The PDK used here is ASAP7 with modified .lib files: the timing, capacitance and power values were changed, while the .lef, .gds and wire RC files are unchanged. All results below are for the modified .lib, and differ from what the original PDK gives.

`src/rtl/timer_counter_if.sv`:
```
// Bus bundle between the load/store bridge and one timer_counter instance.
interface timer_counter_if;
    logic [29:0] Addr;
    logic        WE;
    logic [31:0] Din;
    logic [31:0] Dout;
    logic        IRQ;

    modport master (output Addr, WE, Din, input Dout, IRQ);
    modport slave  (input Addr, WE, Din, output Dout, IRQ);
endinterface

```
`src/rtl/timer_counter.sv`:
```
// Memory-mapped down-counting timer with CTRL/PRESET/COUNT registers and a level IRQ.
// Two instances sit behind the bridge, distinguished by BASE_ADDR.
module timer_counter #(
    parameter logic [31:0] BASE_ADDR = 32'h0000_7f00
) (
    input  logic           clk,
    input  logic           reset,
    timer_counter_if.slave bus
);

    typedef enum logic [1:0] {
        IDLE = 2'd0,
        LOAD = 2'd1,
        CNT  = 2'd2,
        INT  = 2'd3
    } state_e;

    localparam logic [1:0] OFF_CTRL   = 2'd0;
    localparam logic [1:0] OFF_PRESET = 2'd1;
    localparam logic [1:0] OFF_COUNT  = 2'd2;
    localparam logic [1:0] MODE_AUTO  = 2'b01;

    state_e      state_q;
    logic [3:0]  ctrl_q;
    logic [31:0] preset_q;
    logic [31:0] count_q;
    logic        irqFlag_q;

    logic        hit;
    logic [1:0]  offset;
    logic        wrCtrl;
    logic        wrPreset;
    logic [31:0] readData;

    assign hit      = (bus.Addr[29:2] == BASE_ADDR[31:4]);
    assign offset   = bus.Addr[1:0];
    assign wrCtrl   = bus.WE && hit && (offset == OFF_CTRL);
    assign wrPreset = bus.WE && hit && (offset == OFF_PRESET);

    // Register writes come after the FSM so a software CTRL write overrides
    // the FSM's EN clear and irq_flag update in the same cycle.
    always_ff @(posedge clk) begin
        if (reset) begin
            state_q   <= IDLE;
            ctrl_q    <= '0;
            preset_q  <= '0;
            count_q   <= '0;
            irqFlag_q <= 1'b0;
        end else begin
            case (state_q)
                IDLE: begin
                    if (ctrl_q[0]) begin
                        state_q <= LOAD;
                    end
                end
                LOAD: begin
                    count_q <= preset_q;
                    state_q <= CNT;
                end
                CNT: begin
                    if (!ctrl_q[0]) begin
                        state_q <= IDLE;
                    end else if (count_q == 32'd0) begin
                        state_q   <= INT;
                        irqFlag_q <= 1'b1;
                    end else begin
                        count_q <= count_q - 32'd1;
                    end
                end
                INT: begin
                    state_q <= IDLE;
                    if (ctrl_q[2:1] == MODE_AUTO) begin
                        irqFlag_q <= 1'b0;
                    end else begin
                        ctrl_q[0] <= 1'b0;
                    end
                end
                default: state_q <= IDLE;
            endcase

            if (wrPreset) begin
                preset_q <= bus.Din;
            end
            if (wrCtrl) begin
                ctrl_q    <= bus.Din[3:0];
                irqFlag_q <= 1'b0;
            end
        end
    end

    always_comb begin
        readData = '0;
        if (hit) begin
            case (offset)
                OFF_CTRL:   readData = {28'd0, ctrl_q};
                OFF_PRESET: readData = preset_q;
                OFF_COUNT:  readData = count_q;
                default:    readData = '0;
            endcase
        end
    end

    assign bus.Dout = readData;
    assign bus.IRQ  = irqFlag_q & ctrl_q[3];

endmodule
```
`src/flat_wrapper.sv`:
```
// flat-port wrapper written by rule: the top's interface ports become plain ports
module timer_counter_flat 
#(
    parameter logic [31:0] BASE_ADDR = 32'h0000_7f00
)
  (clk, reset, bus_Addr, bus_WE, bus_Din, bus_Dout, bus_IRQ);
  timer_counter_if bus_i ();
  input  logic clk;
  input  logic reset;
  input wire logic [$bits(bus_i.Addr)-1:0] bus_Addr;
  input wire logic [$bits(bus_i.WE)-1:0] bus_WE;
  input wire logic [$bits(bus_i.Din)-1:0] bus_Din;
  output wire logic [$bits(bus_i.Dout)-1:0] bus_Dout;
  output wire logic [$bits(bus_i.IRQ)-1:0] bus_IRQ;
  assign bus_i.Addr = bus_Addr;
  assign bus_i.WE = bus_WE;
  assign bus_i.Din = bus_Din;
  assign bus_Dout = bus_i.Dout;
  assign bus_IRQ = bus_i.IRQ;
  timer_counter #(.BASE_ADDR(BASE_ADDR)) u_core (.clk(clk), .reset(reset), .bus(bus_i));
endmodule
```
`config.mk`:
```
export PLATFORM = asap7
export DESIGN_NAME = timer_counter_flat
export DESIGN_NICKNAME = d
export VERILOG_FILES = /design/src/rtl/timer_counter_if.sv /design/src/rtl/timer_counter.sv /design/src/flat_wrapper.sv
export SDC_FILE = /design/constraint.sdc
export NUM_CORES = 1
export LEC_CHECK = 0
export BC_NLDM_LIB_FILES = /design/modified/asap7sc7p5t_AO_RVT_FF_nldm_211120.lib /design/modified/asap7sc7p5t_INVBUF_RVT_FF_nldm_220122.lib /design/modified/asap7sc7p5t_OA_RVT_FF_nldm_211120.lib /design/modified/asap7sc7p5t_SIMPLE_RVT_FF_nldm_211120.lib /design/modified/asap7sc7p5t_SEQ_RVT_FF_nldm_220123.lib
export BUFFER_PORTS_ARGS = -buffer_cell BUFx2_ASAP7_75t_R
export CAP_MARGIN = 25
export CORE_ASPECT_RATIO = 1.5
export CORE_MARGIN = 1
export CORE_UTILIZATION = 58
export CORNER = BC
export CTS_CLUSTER_DIAMETER = 15
export DETAILED_ROUTE_END_ITERATION = 12
export HOLD_SLACK_MARGIN = 12.0
export MAX_ROUTING_LAYER = M5
export PLACE_DENSITY = 0.83
export SYNTH_ARGS = -nofsm -noshare
export SYNTH_HDL_FRONTEND = slang
export SYNTH_SLANG_ARGS = --single-unit
```
`constraint.sdc`:
```
# times in ps, capacitances in fF
create_clock -name clk -period 340 [get_ports clk]
set_input_delay 68 -clock clk [delete_from_list [all_inputs] [get_ports clk]]
set_output_delay 68 -clock clk [all_outputs]
set_load 2 [all_outputs]
```
`asap7_excerpts/config.mk`:
```
# From asap7/config.mk (excerpt)
# A value set with ?= is a default, which the design's own settings replace.
export DONT_USE_CELLS          = *x1p*_ASAP7* *xp*_ASAP7*
export DONT_USE_CELLS          += SDF* ICG*
export IO_PLACER_H             ?= M4
export IO_PLACER_V             ?= M5
export MIN_ROUTING_LAYER       ?= M2
export MIN_CLK_ROUTING_LAYER   ?= M4
export MAX_ROUTING_LAYER       ?= M7
```
`asap7_excerpts/tech.lef`:
```
# From asap7/lef/asap7_tech_1x_201209.lef (excerpt)
LAYER M2
  TYPE ROUTING ;
  DIRECTION HORIZONTAL ;
  WIDTH 0.018 ;
  PITCH 0.045 0.036 ;
END M2
LAYER M3
  TYPE ROUTING ;
  DIRECTION VERTICAL ;
  PITCH 0.036 ;
  WIDTH 0.018 ;
END M3
LAYER M4
  TYPE ROUTING ;
  DIRECTION HORIZONTAL ;
  PITCH 0.048 ;
  WIDTH 0.024 ;
END M4
LAYER M5
  TYPE ROUTING ;
  DIRECTION VERTICAL ;
  PITCH 0.048 ;
  WIDTH 0.024 ;
END M5
LAYER M6
  TYPE ROUTING ;
  DIRECTION HORIZONTAL ;
  PITCH 0.064 ;
  WIDTH 0.032 ;
END M6
LAYER M7
  TYPE ROUTING ;
  DIRECTION VERTICAL ;
  PITCH 0.064 ;
  WIDTH 0.032 ;
  TYPE ROUTING ;
  DIRECTION VERTICAL ;
END M7
# From asap7/lef/asap7sc7p5t_28_R_1x_220121a.lef (excerpt)
SITE asap7sc7p5t
  CLASS CORE ;
  SIZE 0.054 BY 0.270 ;
END asap7sc7p5t
```
`asap7_excerpts/setRC.tcl`:
```
# From asap7/setRC.tcl (excerpt)
# kohm/um and fF/um, for estimates until the routed wires are extracted.
set_layer_rc -layer M2 -resistance 4.62311E-02 -capacitance 1.84542E-01
set_layer_rc -layer M3 -resistance 3.63251E-02 -capacitance 1.53955E-01
set_layer_rc -layer M4 -resistance 2.03083E-02 -capacitance 1.89434E-01
set_layer_rc -layer M5 -resistance 1.93005E-02 -capacitance 1.71593E-01
set_layer_rc -layer M6 -resistance 1.18619E-02 -capacitance 1.76146E-01
set_layer_rc -layer M7 -resistance 1.25311E-02 -capacitance 1.47030E-01
set_wire_rc -signal -resistance 3.23151E-02 -capacitance 1.73323E-01
set_wire_rc -clock -resistance 5.13971E-02 -capacitance 1.44549E-01
```
`asap7_excerpts/modified/cells.lib`:
```
/* Modified .lib (not the original ASAP7 values) */
/* An excerpt, not the whole library; the values are the modified ones that the flow read. It holds,
   for a selection of cell families, the type with the most instances after synthesis (run 1). It
   also covers part of the worst setup path after layout (run 1). Some of that path's arcs have
   their delay table, with only the index points near the path's slews and loads. Of an arc's
   conditions, only those that set its delay on the path are kept. Further tables are examples, with
   their first few index points only. All files have the units and conditions of the first. Other
   cells, attributes and tables are omitted. */
/* /design/modified/asap7sc7p5t_AO_RVT_FF_nldm_211120.lib (modified) */
library (asap7sc7p5t_AO_RVT_FF_nldm_211120) {
  delay_model : table_lookup;
  capacitive_load_unit (1,ff);
  leakage_power_unit : "1pW";
  time_unit : "1ps";
  voltage_unit : "1V";
  nom_voltage : 0.77;
  lu_table_template (delay_template_7x7_x1) {
    variable_1 : input_net_transition;
    variable_2 : total_output_net_capacitance;
  }
  cell (AO21x1_ASAP7_75t_R) {
    area : 0.08748;
    leakage_power () {
      value : 72.9934;
    }
    pin (Y) {
      direction : output;
      function : "(A1 * A2) + (B)";
    }
    pin (A1) {
      direction : input;
      capacitance : 0.539407;
    }
    pin (A2) {
      direction : input;
      capacitance : 0.551731;
    }
    pin (B) {
      direction : input;
      capacitance : 0.551983;
    }
  }
  cell (AOI221x1_ASAP7_75t_R) {
    area : 0.20412;
    pin (Y) {
      direction : output;
      function : "(!A1 * !B1 * !C) + (!A1 * !B2 * !C) + (!A2 * !B1 * !C) + (!A2 * !B2 * !C)";
      timing () {
        related_pin : "B2";
        timing_sense : negative_unate;
        timing_type : combinational;
        when : "(A1 * !A2 * B1 * !C)";
        cell_rise (delay_template_7x7_x1) {
          index_1 ("10, 20, 40");
          index_2 ("0.72, 1.44");
          values ( \
            "8.46701, 10.5841", \
            "10.027, 12.3423", \
            "12.2111, 14.9901" \
          );
        }
      }
    }
    pin (A1) {
      direction : input;
      capacitance : 0.848827;
    }
    pin (A2) {
      direction : input;
      capacitance : 0.808847;
    }
    pin (B1) {
      direction : input;
      capacitance : 0.85091;
    }
    pin (B2) {
      direction : input;
      capacitance : 0.815362;
    }
    pin (C) {
      direction : input;
      capacitance : 0.829407;
    }
  }
}
/* /design/modified/asap7sc7p5t_INVBUF_RVT_FF_nldm_220122.lib (modified) */
library (asap7sc7p5t_INVBUF_RVT_FF_nldm_211120) {
  lu_table_template (delay_template_7x7_x1) {
    variable_1 : input_net_transition;
    variable_2 : total_output_net_capacitance;
  }
  power_lut_template (power_template_7x7_x1) {
    variable_1 : input_transition_time;
    variable_2 : total_output_net_capacitance;
  }
  cell (BUFx2_ASAP7_75t_R) {
    area : 0.0729;
    leakage_power () {
      value : 72.1922;
    }
    pin (Y) {
      direction : output;
      function : "A";
      internal_power () {
        related_pin : "A";
        rise_power (power_template_7x7_x1) {
          index_1 ("5, 10");
          index_2 ("1.44, 2.88, 5.76");
          values ( \
            "0.297405, 0.310977, 0.325383", \
            "0.288503, 0.300321, 0.314035" \
          );
        }
      }
    }
    pin (A) {
      direction : input;
      capacitance : 0.432782;
    }
  }
  cell (BUFx3_ASAP7_75t_R) {
    area : 0.08748;
    pin (Y) {
      direction : output;
      function : "A";
      timing () {
        related_pin : "A";
        timing_sense : positive_unate;
        timing_type : combinational;
        cell_fall (delay_template_7x7_x1) {
          index_1 ("40, 80");
          index_2 ("2.88, 5.76, 11.52, 23.04");
          values ( \
            "20.6422, 23.1655, 27.5328, 35.6546", \
            "26.5207, 29.1876, 33.6573, 41.8417" \
          );
        }
      }
    }
    pin (A) {
      direction : input;
      capacitance : 0.520135;
    }
  }
  cell (INVx1_ASAP7_75t_R) {
    area : 0.04374;
    leakage_power () {
      value : 37.1825;
    }
    pin (Y) {
      direction : output;
      function : "!A";
      timing () {
        related_pin : "A";
        timing_sense : negative_unate;
        timing_type : combinational;
        cell_rise (delay_template_7x7_x1) {
          index_1 ("5, 10");
          index_2 ("0.72, 1.44, 2.88");
          values ( \
            "5.35398, 7.38976, 11.3761", \
            "6.87759, 9.12331, 13.0917" \
          );
        }
      }
    }
    pin (A) {
      direction : input;
      capacitance : 0.587996;
    }
  }
}
/* /design/modified/asap7sc7p5t_OA_RVT_FF_nldm_211120.lib (modified) */
library (asap7sc7p5t_OA_RVT_FF_nldm_211120) {
  lu_table_template (delay_template_7x7_x1) {
    variable_1 : input_net_transition;
    variable_2 : total_output_net_capacitance;
  }
  cell (OA211x2_ASAP7_75t_R) {
    area : 0.11664;
    leakage_power () {
      value : 82.4025;
    }
    pin (Y) {
      direction : output;
      function : "(A1 * B * C) + (A2 * B * C)";
      timing () {
        related_pin : "A1";
        timing_sense : positive_unate;
        timing_type : combinational;
        cell_rise (delay_template_7x7_x1) {
          index_1 ("5, 10, 20");
          index_2 ("1.44, 2.88");
          values ( \
            "24.3923, 28.0268", \
            "26.1812, 29.695", \
            "29.6252, 33.2244" \
          );
        }
      }
    }
    pin (A1) {
      direction : input;
      capacitance : 0.524931;
    }
    pin (A2) {
      direction : input;
      capacitance : 0.553306;
    }
    pin (B) {
      direction : input;
      capacitance : 0.423906;
    }
    pin (C) {
      direction : input;
      capacitance : 0.433843;
    }
  }
}
/* /design/modified/asap7sc7p5t_SIMPLE_RVT_FF_nldm_211120.lib (modified) */
library (asap7sc7p5t_SIMPLE_RVT_FF_nldm_250407) {
  lu_table_template (delay_template_7x7) {
    variable_1 : input_net_transition;
    variable_2 : total_output_net_capacitance;
  }
  power_lut_template (power_template_7x7) {
    variable_1 : input_transition_time;
    variable_2 : total_output_net_capacitance;
  }
  cell (AND2x2_ASAP7_75t_R) {
    area : 0.08748;
    cell_leakage_power : 74.9394;
    leakage_power () {
      value : 74.9394;
    }
    pin (Y) {
      direction : output;
      function : "(A * B)";
    }
    pin (A) {
      direction : input;
      capacitance : 0.548561;
    }
    pin (B) {
      direction : input;
      capacitance : 0.559701;
    }
  }
  cell (AND4x1_ASAP7_75t_R) {
    area : 0.10206;
    pin (Y) {
      direction : output;
      function : "(A * B * C * D)";
      timing () {
        related_pin : "A";
        timing_sense : positive_unate;
        timing_type : combinational;
        cell_rise (delay_template_7x7) {
          index_1 ("20, 40, 80");
          index_2 ("2.88, 5.76");
          values ( \
            "40.526, 51.71", \
            "45.8168, 57.1865", \
            "53.0066, 64.3624" \
          );
        }
      }
    }
    pin (A) {
      direction : input;
      capacitance : 0.637862;
    }
    pin (B) {
      direction : input;
      capacitance : 0.595443;
    }
    pin (C) {
      direction : input;
      capacitance : 0.593748;
    }
    pin (D) {
      direction : input;
      capacitance : 0.611154;
    }
  }
  cell (AND4x2_ASAP7_75t_R) {
    area : 0.11664;
    pin (Y) {
      direction : output;
      function : "(A * B * C * D)";
      timing () {
        related_pin : "A";
        timing_sense : positive_unate;
        timing_type : combinational;
        cell_rise (delay_template_7x7) {
          index_1 ("40, 80, 160");
          index_2 ("5.76, 11.52");
          values ( \
            "54.7578, 66.7083", \
            "63.8018, 75.9673", \
            "77.0275, 89.0802" \
          );
        }
      }
    }
    pin (A) {
      direction : input;
      capacitance : 0.637143;
    }
    pin (B) {
      direction : input;
      capacitance : 0.595233;
    }
    pin (C) {
      direction : input;
      capacitance : 0.593026;
    }
    pin (D) {
      direction : input;
      capacitance : 0.610225;
    }
  }
  cell (NAND2x1_ASAP7_75t_R) {
    area : 0.08748;
    cell_leakage_power : 54.0369;
    leakage_power () {
      value : 54.0369;
    }
    pin (Y) {
      direction : output;
      function : "(!A) + (!B)";
      timing () {
        related_pin : "A";
        timing_sense : negative_unate;
        timing_type : combinational;
        cell_rise (delay_template_7x7) {
          index_1 ("5, 10, 20");
          index_2 ("0.72, 1.44");
          values ( \
            "6.97945, 8.78148", \
            "8.45458, 10.2674", \
            "11.0649, 13.2218" \
          );
        }
      }
    }
    pin (A) {
      direction : input;
      capacitance : 1.01424;
    }
    pin (B) {
      direction : input;
      capacitance : 1.01572;
    }
  }
  cell (NOR2x1_ASAP7_75t_R) {
    area : 0.08748;
    cell_leakage_power : 41.2856;
    leakage_power () {
      value : 41.2856;
    }
    pin (Y) {
      direction : output;
      function : "(!A * !B)";
      timing () {
        related_pin : "A";
        timing_sense : negative_unate;
        timing_type : combinational;
        cell_fall (delay_template_7x7) {
          index_1 ("40, 80");
          index_2 ("5.76, 11.52");
          values ( \
            "31.7656, 46.228", \
            "41.501, 59.2742" \
          );
        }
      }
      internal_power () {
        related_pin : "B";
        rise_power (power_template_7x7) {
          index_1 ("5, 10, 20");
          index_2 ("0.72, 1.44");
          values ( \
            "0.483705, 0.494883", \
            "0.471276, 0.480547", \
            "0.46908, 0.473784" \
          );
        }
      }
    }
    pin (A) {
      direction : input;
      capacitance : 1.05676;
    }
    pin (B) {
      direction : input;
      capacitance : 1.07106;
    }
  }
  cell (OR3x1_ASAP7_75t_R) {
    area : 0.08748;
    cell_leakage_power : 98.289;
    leakage_power () {
      value : 98.289;
    }
    pin (Y) {
      direction : output;
      function : "(A) + (B) + (C)";
      timing () {
        related_pin : "A";
        timing_sense : positive_unate;
        timing_type : combinational;
        cell_rise (delay_template_7x7) {
          index_1 ("5, 10, 20");
          index_2 ("0.72, 1.44");
          values ( \
            "13.2808, 16.0479", \
            "15.1516, 17.9223", \
            "17.7071, 20.5176" \
          );
        }
      }
    }
    pin (A) {
      direction : input;
      capacitance : 0.47066;
    }
    pin (B) {
      direction : input;
      capacitance : 0.441495;
    }
    pin (C) {
      direction : input;
      capacitance : 0.465313;
    }
  }
}
/* /design/modified/asap7sc7p5t_SEQ_RVT_FF_nldm_220123.lib (modified) */
library (asap7sc7p5t_SEQ_RVT_FF_nldm_220123) {
  lu_table_template (delay_template_7x7) {
    variable_1 : input_net_transition;
    variable_2 : total_output_net_capacitance;
  }
  power_lut_template (passive_power_template_7x1) {
    variable_1 : input_transition_time;
  }
  cell (DFFHQNx1_ASAP7_75t_R) {
    area : 0.2916;
    leakage_power () {
      value : 192.893;
    }
    pin (QN) {
      direction : output;
      function : "IQN";
      timing () {
        related_pin : "CLK";
        timing_sense : non_unate;
        timing_type : rising_edge;
        cell_rise (delay_template_7x7) {
          index_1 ("10, 20");
          index_2 ("2.88, 5.76");
          values ( \
            "59.0567, 71.3005", \
            "62.5387, 74.757" \
          );
        }
      }
    }
    pin (CLK) {
      direction : input;
      capacitance : 0.433268;
      internal_power () {
        when : "(!D * !QN)";
        fall_power (passive_power_template_7x1) {
          index_1 ("5, 10, 20");
          values ( \
            "0.839429, 0.832653, 0.826622" \
          );
        }
      }
    }
    pin (D) {
      direction : input;
      capacitance : 0.51572;
    }
    ff (IQN,IQNN) {
      clocked_on : "CLK";
      next_state : "!D";
    }
  }
}
```
The following results are with the modified .lib, not the original.
### After elaboration in Yosys (flattened, before gate mapping)

Index checks and enable logic that the tools add are counted.

* register bits after elaboration: 71
* bits in latches: 0
* bits in writable memories: 0
* bits in read-only memories: 0
* input port bits: 65
* output and inout bits: 33
* word-level logic and storage cells: 52
* memories kept: 0

* add/subtract/negate cells: 1
* $mul: 0
* divide/modulo/power cells: 0
* order comparisons: 0
* eq/ne operators: 14
* shifts and indexed selects: 0
* muxes and demuxes: 16
* bitwise operators: 1
* reduce and logical (&&, ||, !) cells: 14

Operators by type and width (number)
* 2-to-1 mux 32 bit: 3
* one-hot mux 32 bit (3 select lines): 1
* one-hot mux 32 bit (2 select lines): 1
* logical NOT 32 bit: 1
* subtractor 32 x 1 -> 32 bit, second input constant: 1
* equality test 28 x 11 -> 1 bit, second input constant: 1
* inequality test 2 x 1 -> 1 bit, second input constant: 5
* one-hot mux 2 bit (4 select lines): 1
* equality test 2 x 1 -> 1 bit, second input constant: 3
* equality test 2 bit, second input constant: 3
* 2-to-1 mux 1 bit: 6
* 2-to-1 mux 2 bit: 3
* nonzero test 2 bit: 3
* logical NOT 2 bit: 2
* AND reduction 2 bit: 2
* AND reduction 4 bit: 1
* logical AND 1 bit: 3
* inequality test 3 bit, second input constant: 1
* AND reduction 3 bit: 1
* inequality test 2 bit, second input constant: 1
* one-hot mux 1 bit (2 select lines): 1
* OR reduction 2 bit: 1
* bitwise AND 1 bit: 1

### Logic depth before layout (Yosys ltp)

Gate-level depths: netlist (run 1).

* word-level depth: 5
* mapped depth: 10
* depth with buffers taken out: 5

### Least setup slack after synthesis (run 1)

No wires, ideal clock.

* kind: input to output
* start point: in bus_Addr[18]
* end point: out bus_Dout[10]
* data arrival time: 227.1 ps
* data required time: 272.0 ps
* slack: 44.9 ps
* cell stages on the path: 6
* path buffers: 2
* cells stage by stage: OR4x1 OR3x1 OR4x1 BUFx2 BUFx2 NOR2x1

* cells in the longest elaborated chain, start to end: 2

Ends and longest elaborated chain
* start, declared: line flat_wrapper.sv:10 `input wire logic [$bits(bus_i.Addr)-1:0] bus_Addr;`
* equality test 28 x 11 -> 1 bit: line timer_counter.sv:35 `assign hit = (bus.Addr[29:2] == BASE_ADDR[31:4]);`
* 2-to-1 mux 32 bit: line timer_counter.sv:93 `if (hit) begin`
* end, declared: line flat_wrapper.sv:13 `output wire logic [$bits(bus_i.Dout)-1:0] bus_Dout;`

No other way between the ends.

### Worst setup path after layout (run 1)

* start point: reg u_core.count_q[7]
* end point: reg u_core.count_q[14]

* cells in the longest elaborated chain, start to end: 4
* elaborated cells between the ends (all ways): 7
* classes of those cells: 1 x add/sub; 1 x eq/ne; 3 x mux; 2 x reduce/logical

Ends and longest elaborated chain
* start, declared: line timer_counter.sv:26 `logic [31:0] count_q;`
* start signal, assigned: line timer_counter.sv:57 `count_q <= preset_q;`
* start signal, assigned: line timer_counter.sv:67 `count_q <= count_q - 32'd1;`
* subtractor 32 x 1 -> 32 bit: line timer_counter.sv:67
* 2-to-1 mux 32 bit: line timer_counter.sv:63 `end else if (count_q == 32'd0) begin`
* 2-to-1 mux 32 bit: line timer_counter.sv:61 `if (!ctrl_q[0]) begin`
* one-hot mux 32 bit (2 select lines): line timer_counter.sv:50 `case (state_q)`

Several ways; a longest one is shown, not always the timed one. The select of a mux whose other input is x is not followed.
A chain may end at the register's enable or synchronous reset.

### The excerpt's cells in the synthesized netlist (run 1)

Instances and area
* DFFHQNx1: number 71, area of all instances 20.704 um2
* BUFx2: number 71, area of all instances 5.176 um2
* NOR2x1: number 60, area of all instances 5.249 um2
* INVx1: number 45, area of all instances 1.968 um2
* NAND2x1: number 43, area of all instances 3.762 um2
* OA211x2: number 38, area of all instances 4.432 um2
* AO21x1: number 24, area of all instances 2.100 um2
* OR3x1: number 22, area of all instances 1.925 um2
* AND2x2: number 19, area of all instances 1.662 um2
* AND4x1: number 16, area of all instances 1.633 um2
* AOI221x1: number 7, area of all instances 1.429 um2
* BUFx3: number 5, area of all instances 0.437 um2
* AND4x2: number 3, area of all instances 0.350 um2
* types not in the excerpt (23): number 168, area of all instances 21.928 um2
* all cells: number 592, area of all instances 72.754 um2

### Slew, load and delay along the final worst setup path (run 1)

Extracted parasitics: loads include the wires, and delays are computed at the effective capacitance, not at the whole load.

* kind: register to register
* clock arrival at the launching flip-flop: 39.6 ps

Arcs
* DFFHQNx1: arc CLK->QN, edges rise->rise, wire delay to the input 0.0 ps, input slew 14.2 ps, output load 3.84 fF, arc delay 64.5 ps, output arrival 104.1 ps
* AND4x2: arc A->Y, edges rise->rise, wire delay to the input 0.3 ps, input slew 43.0 ps, output load 5.82 fF, arc delay 55.3 ps, output arrival 159.6 ps
* AND4x1: arc A->Y, edges rise->rise, wire delay to the input 0.8 ps, input slew 34.8 ps, output load 3.34 fF, arc delay 46.1 ps, output arrival 206.5 ps
* AND5x2: arc D->Y, edges rise->rise, wire delay to the input 0.3 ps, input slew 35.5 ps, output load 10.31 fF, arc delay 62.3 ps, output arrival 269.1 ps
* NOR2x1: arc A->Y, edges rise->fall, wire delay to the input 0.6 ps, input slew 54.5 ps, output load 6.50 fF, arc delay 36.6 ps, output arrival 306.4 ps
* BUFx3: arc A->Y, edges fall->fall, wire delay to the input 0.6 ps, input slew 56.3 ps, output load 11.39 fF, arc delay 28.0 ps, output arrival 334.9 ps
* AOI221x1: arc B2->Y, edges fall->rise, wire delay to the input 2.2 ps, input slew 23.9 ps, output load 0.89 fF, arc delay 11.0 ps, output arrival 348.1 ps

* data arrival time: 348.2 ps
* data required time: 363.5 ps
* slack: 15.3 ps

The following results are with the modified .lib, not the original.
==> metrics.cfg, run 1 <==
[run_status]
outcome=finished clean

[placement]
routabilityCongestion=0.6452
numPortBuffers=97
dpl.hpwl_um=1180

[setup_path]
required_ps=364
worstSetupEndpointType=flop
arrival_ps=348
setup.worst_path.class=flop to flop
startpoint_type=flop
path_max_fanout=15

[logic_synthesis]
synthAdderAreaFrac_pct=0
synth-xor-area-share_pct=0
ys_seq_area_share_pct=28.46
ys.flop_type=DFFHQNx1
synth-compound-area-share_pct=30.42
syn_inst=592
synth_nets=657
synth_common_cells=BUFx2 (71), DFFHQNx1 (71), NOR2x1 (60)
ys_top_cells_by_area=DFFHQNx1 (28%), NOR2x1 (7.2%), BUFx2 (7.1%), OA22x2 (6.6%), OA211x2 (6.1%)
yosys.area.top_type=DFFHQNx1
synth-seq-cells=71
synth_comb_area_leader=compound AO/OA/AOI/OAI gates
yosysWarnings=1
avgSynthCellArea_um2=0.1229
yosysTopAreaCellShare_pct=28.46
synthArstFlopShare_pct=0
synthesis.area_um2=72.75
synth_cell_types=36
synthSimpleGateAreaFrac_pct=29.78

[finish]
drive_above_1_share_pct=40.94
fin_util_pct=66.12
layout.nets=717
syn2layout_area_growth_pct=11.30
ff_latch_area_um2=20.70
nFillCells=649
multi_input_area_um2=43.81
antenna_cells=0

[route]
drt_pass1_iterations=4
drc_errors=0
initialDrtViolationCount=141
ant_nets=0
dr_total_vias=5889
avgRoutedWirePerCell_um=2.177
wl_um=1648
via_per_inst=7.779

[hold_path]
hp-class=input pin to flop

[floorplan]
core_um2=122.5
ios=98
dieArea_um2=175.1
initial_core_util_pct=59.40
rows=50
die_w_um=11.14
die_y_um=15.72

[grt]
track_usage_pct=15.04
grt.overflow.total=0
grt_pass1_vias=5707
grt_pass1_wl_um=2650
grt_max_degree=50

[sta]
hold_viol=0
post-route-period-util_pct=95.50
setup_violations=0
worst_pin_slew_ps=99.48
fmax_ghz=3.080
finalSetupTns_ps=0
finalClockSkew_ps=2.884
rsz0062_at_grt=no
drv_slew=0
slew_headroom_pct=68.91
layout_min_cycle_time_ps=324.7

[power_and_ir_drop]
power_mw=0.6192
p_leak_nw=49.87
p_per_area_nw_per_um2=7647
ir_drop_mv=2.725

[clocking]
clk_latency_ps=40
htree_num_levels=3
cts_inserted_buffers=9
cts_tree=done
ctsResizeCount=0
clkTransAtPathRegs_ps=15
cts.sinks=71
post-cts-setup-buffers=0
root_buffer=BUFx4
hold_buffers=0
clockBufferDepth=2

[job]
cap_violations=0

-- logic make-up after synthesis --
logic type | after synthesis
buffers and inverters | 125
flip-flops | 71
AO/OA/AOI/OAI | 172
AND/OR/NAND/NOR | 224
-- registers in the layout, summed over array words and instances (netlist names) --
signal,flops
u_core.ctrl_q,4
u_core.state_q,2
u_core.preset_q,32
u_core.count_q,32
u_core.irqFlag_q,1
-- power by group --
part           total, mW  internal, mW  switching (mW)  leakage (nW)
combinational     0.0416        0.0230          0.0186          33.9
sequential         0.361         0.361  0.000000000231          15.0
clock              0.216         0.110           0.107          1.01
total              0.619         0.494           0.125          49.9
-- cell type report --
type | instances | share of cell area [%]
timing repair buffer | 129 | 12.41
clock buffer | 11 | 1.422
sequential | 71 | 25.57
inverter | 45 | 2.431
clock inverter | 5 | 0.4681
multi-input combinational | 396 | 54.11
tap | 100 | 3.601
-- critical path: stages, from the launching register on --
cell,delay (ps)
DFFHQNx1,64
AND4x2,55
AND4x1,46
AND5x2,62
NOR2x1,37
BUFx3,28
AOI221x1,11
-- layer usage --
layer | vias up | track usage (%) | wire length, µm
M2 | 3176 | 24.18 | 575
M6 | 0 | - | 0
M7 | - | - | 0
M3 | 393 | 24.93 | 857
M1 | 2249 | - | -
M4 | 71 | 2.967 | 149
M5 | 0 | 3.692 | 66
-- cells in the final DEF, fill, tap and decap left out, types with 3 or more instances in the layout --
cell,n
BUFx2,97
AND3x1,15
BUFx3,29
AO32x1,19
OAI22x1,4
DFFHQNx1,71
NAND2x1,43
NOR2x1,60
OR4x1,15
OR3x1,22
AOI221x1,7
BUFx4,9
AO21x1,24
NAND3x1,8
AND5x1,8
NOR3x1,3
AND4x1,16
INVx3,4
OA211x2,38
OAI21x1,6
INVx1,45
BUFx6f,3
OA31x2,4
AOI211x1,7
AO22x1,3
OA22x2,33
AOI21x1,9
OA21x2,13
OR2x2,7
AO211x2,3
AND2x2,19
AND4x2,3
-- path summary, 6_finish.rpt --
check | start | end | slack [ps] | cells after the start
min | bus_Din[0] | u_core.ctrl_q[0]$_SDFFE_PP0P_ | 42 | 2
min reg2reg | u_core.count_q[0]$_SDFFE_PP0P_ | u_core.count_q[0]$_SDFFE_PP0P_ | 56 | 2
max reg2reg | u_core.count_q[7]$_SDFFE_PP0P_ | u_core.count_q[14]$_SDFFE_PP0P_ | 15 | 6
max | u_core.count_q[7]$_SDFFE_PP0P_ | u_core.count_q[14]$_SDFFE_PP0P_ | 15 | 6
-- through the flow --
stage                     hold WS (ps)  area [µm²]  cells  setup WS, ps
after floorplan                  52.99       72.75    592         44.92
after global placement           53.96       79.45    741         26.78
after detailed placement         54.25       79.45    741         22.35
after CTS                        41.53       80.98    757         20.11
after global routing             40.45       80.98    757         9.879
final                            42.31       80.98    757         15.29
No activity file was read; power rests on OpenSTA's default activity.
==> inputs of run 2 (changes only) <==
Settings changed: CORE_UTILIZATION 58 to 30, PLACE_DENSITY 0.83 to unset.
The following results are with the modified .lib, not the original.
==> run 2 against run 1 <==
Effect of this change: first-iteration DRC count shrank 28%; global-route usage shrank 5.7 points; clock power is essentially flat; worst setup slack gained 0.49 ps; sequential share of layout area shrank 0.64 points; sequential cell count is the same; critical endpoint is now bus_Dout[17]; register-to-register slack gained 24 ps.
==> metrics.cfg, run 2 (synthesis gave the netlist of run 1 again) <==
[setup_path]
crit_buf_inv=3
path_delay_family=simple AND/OR/NAND/NOR gates
path_max_fanout=17
startpoint_type=input pin
required_ps=272
crit_path_top_delay_cell=OR4x2
slowest_delay_ps=43
cp_cell_sequence=BUFx2 > OR4x1 > OR3x1 > OR4x2 > BUFx3 > NOR2x1 > BUFx2
crit_path_frequent_cell=BUFx2
worstSetupEndpointType=output pin
setup.worst_path.class=input pin to output pin
arrival_ps=256

[clocking]
post-cts-setup-buffers=0
root_buffer=BUFx4
cts.sinks=71
clkTransAtPathRegs_ps=16
hold_buffers=0
cts_inserted_buffers=9
clk_latency_ps=41
clockBufferDepth=2
cts_tree=done
ctsResizeCount=0
htree_num_levels=3

[route]
drc_errors=0
ant_nets=0
dr_total_vias=5690
drt_pass1_iterations=4
avgRoutedWirePerCell_um=2.231
via_per_inst=7.060
wl_um=1798
initialDrtViolationCount=102

[power_and_ir_drop]
ir_drop_mv=2.090
p_per_area_nw_per_um2=7472
p_leak_nw=51.18

[grt]
grt_pass1_wl_um=2810
grt_pass1_vias=5590
track_usage_pct=9.341
grt_max_degree=50
grt.overflow.total=0

[sta]
finalClockSkew_ps=2.971
setup_violations=0
drv_slew=0
rsz0062_at_grt=no
fmax_ghz=3.084
hold_viol=0
slew_headroom_pct=70.00
layout_min_cycle_time_ps=324.2
finalSetupTns_ps=0
post-route-period-util_pct=95.36
worst_pin_slew_ps=96.01
fin_hold_ws_ps=40.81
setup_slack_ps=15.77

[hold_path]
hp-class=input pin to flop

[finish]
antenna_cells=0
ff_latch_area_um2=20.70
final_common_cell=BUFx2
multi_input_area_um2=43.83
final_cell_mix=BUFx2 (97), DFFHQNx1 (71), NOR2x1 (60)
drive_above_1_share_pct=41.89
syn2layout_area_growth_pct=14.17
layout.cells.non_filler=806
layout.nets=726
nFillCells=1203
largestRegisters=u_core.count_q (32), u_core.preset_q (32), u_core.ctrl_q (4)

[placement]
dpl.cell_count=790
numPortBuffers=97
dpl.hpwl_um=1348
place_ws_ps=16.55
routabilityCongestion=0.6102

[floorplan]
die_w_um=14.72
rows=70
die_y_um=21.07
core_um2=238.8
dieArea_um2=310.1
initial_core_util_pct=30.46
ios=98

[run_status]
outcome=finished clean

[job]
cap_violations=0

-- run 2: per-stage QoR --
step / total power, mW / cell area, µm² / util, %
6_report: 0.6207 / 83.06 / 34.78
5_1_grt: 0.6363 / 83.06 / 34.78
4_1_cts: 0.6247 / 83.06 / 34.78
3_5_place_dp: 0.4170 / 81.53 / 34.14
3_3_place_gp: 0.4170 / 81.53 / 34.14
2_1_floorplan: 0.3937 / 72.75 / -
-- run 2: worst paths after layout --
path	from	endpoint	slack, ps	cells after the start
worst max-delay path	bus_Addr[18]	bus_Dout[17]	16	7
worst min-delay path	bus_Din[0]	u_core.ctrl_q[0]$_SDFFE_PP0P_	41	2
worst max register to register	u_core.count_q[7]$_SDFFE_PP0P_	u_core.count_q[18]$_SDFFE_PP0P_	40	7
worst min register to register	u_core.count_q[14]$_SDFFE_PP0P_	u_core.count_q[14]$_SDFFE_PP0P_	55	2
-- run 2: cell type report --
| type | count | share of cell area [%] |
|---|---|---|
| Clock inverter | 5 | 0.4564 |
| Multi-Input combinational cell | 396 | 52.76 |
| Timing Repair Buffer | 138 | 13.18 |
| Inverter | 45 | 2.370 |
| Sequential cell | 71 | 24.93 |
| Clock buffer | 11 | 1.387 |
| Tap cell | 140 | 4.915 |
-- run 2: power by group --
part,total (mW),internal (mW),leakage (nW),switching (mW)
Sequential,0.361,0.361,15.0,0.000000000228
Combinational,0.0427,0.0238,35.2,0.0189
Clock,0.217,0.110,1.01,0.107
Total,0.621,0.495,51.2,0.126
-- run 2: layer usage --
metal / wire (µm) / global-route usage (%)
M2: 646 / 13.99
M3: 962 / 16.11
M4: 86 / 1.632
M5: 103 / 2.850
M6: 0 / -
M7: 0 / -
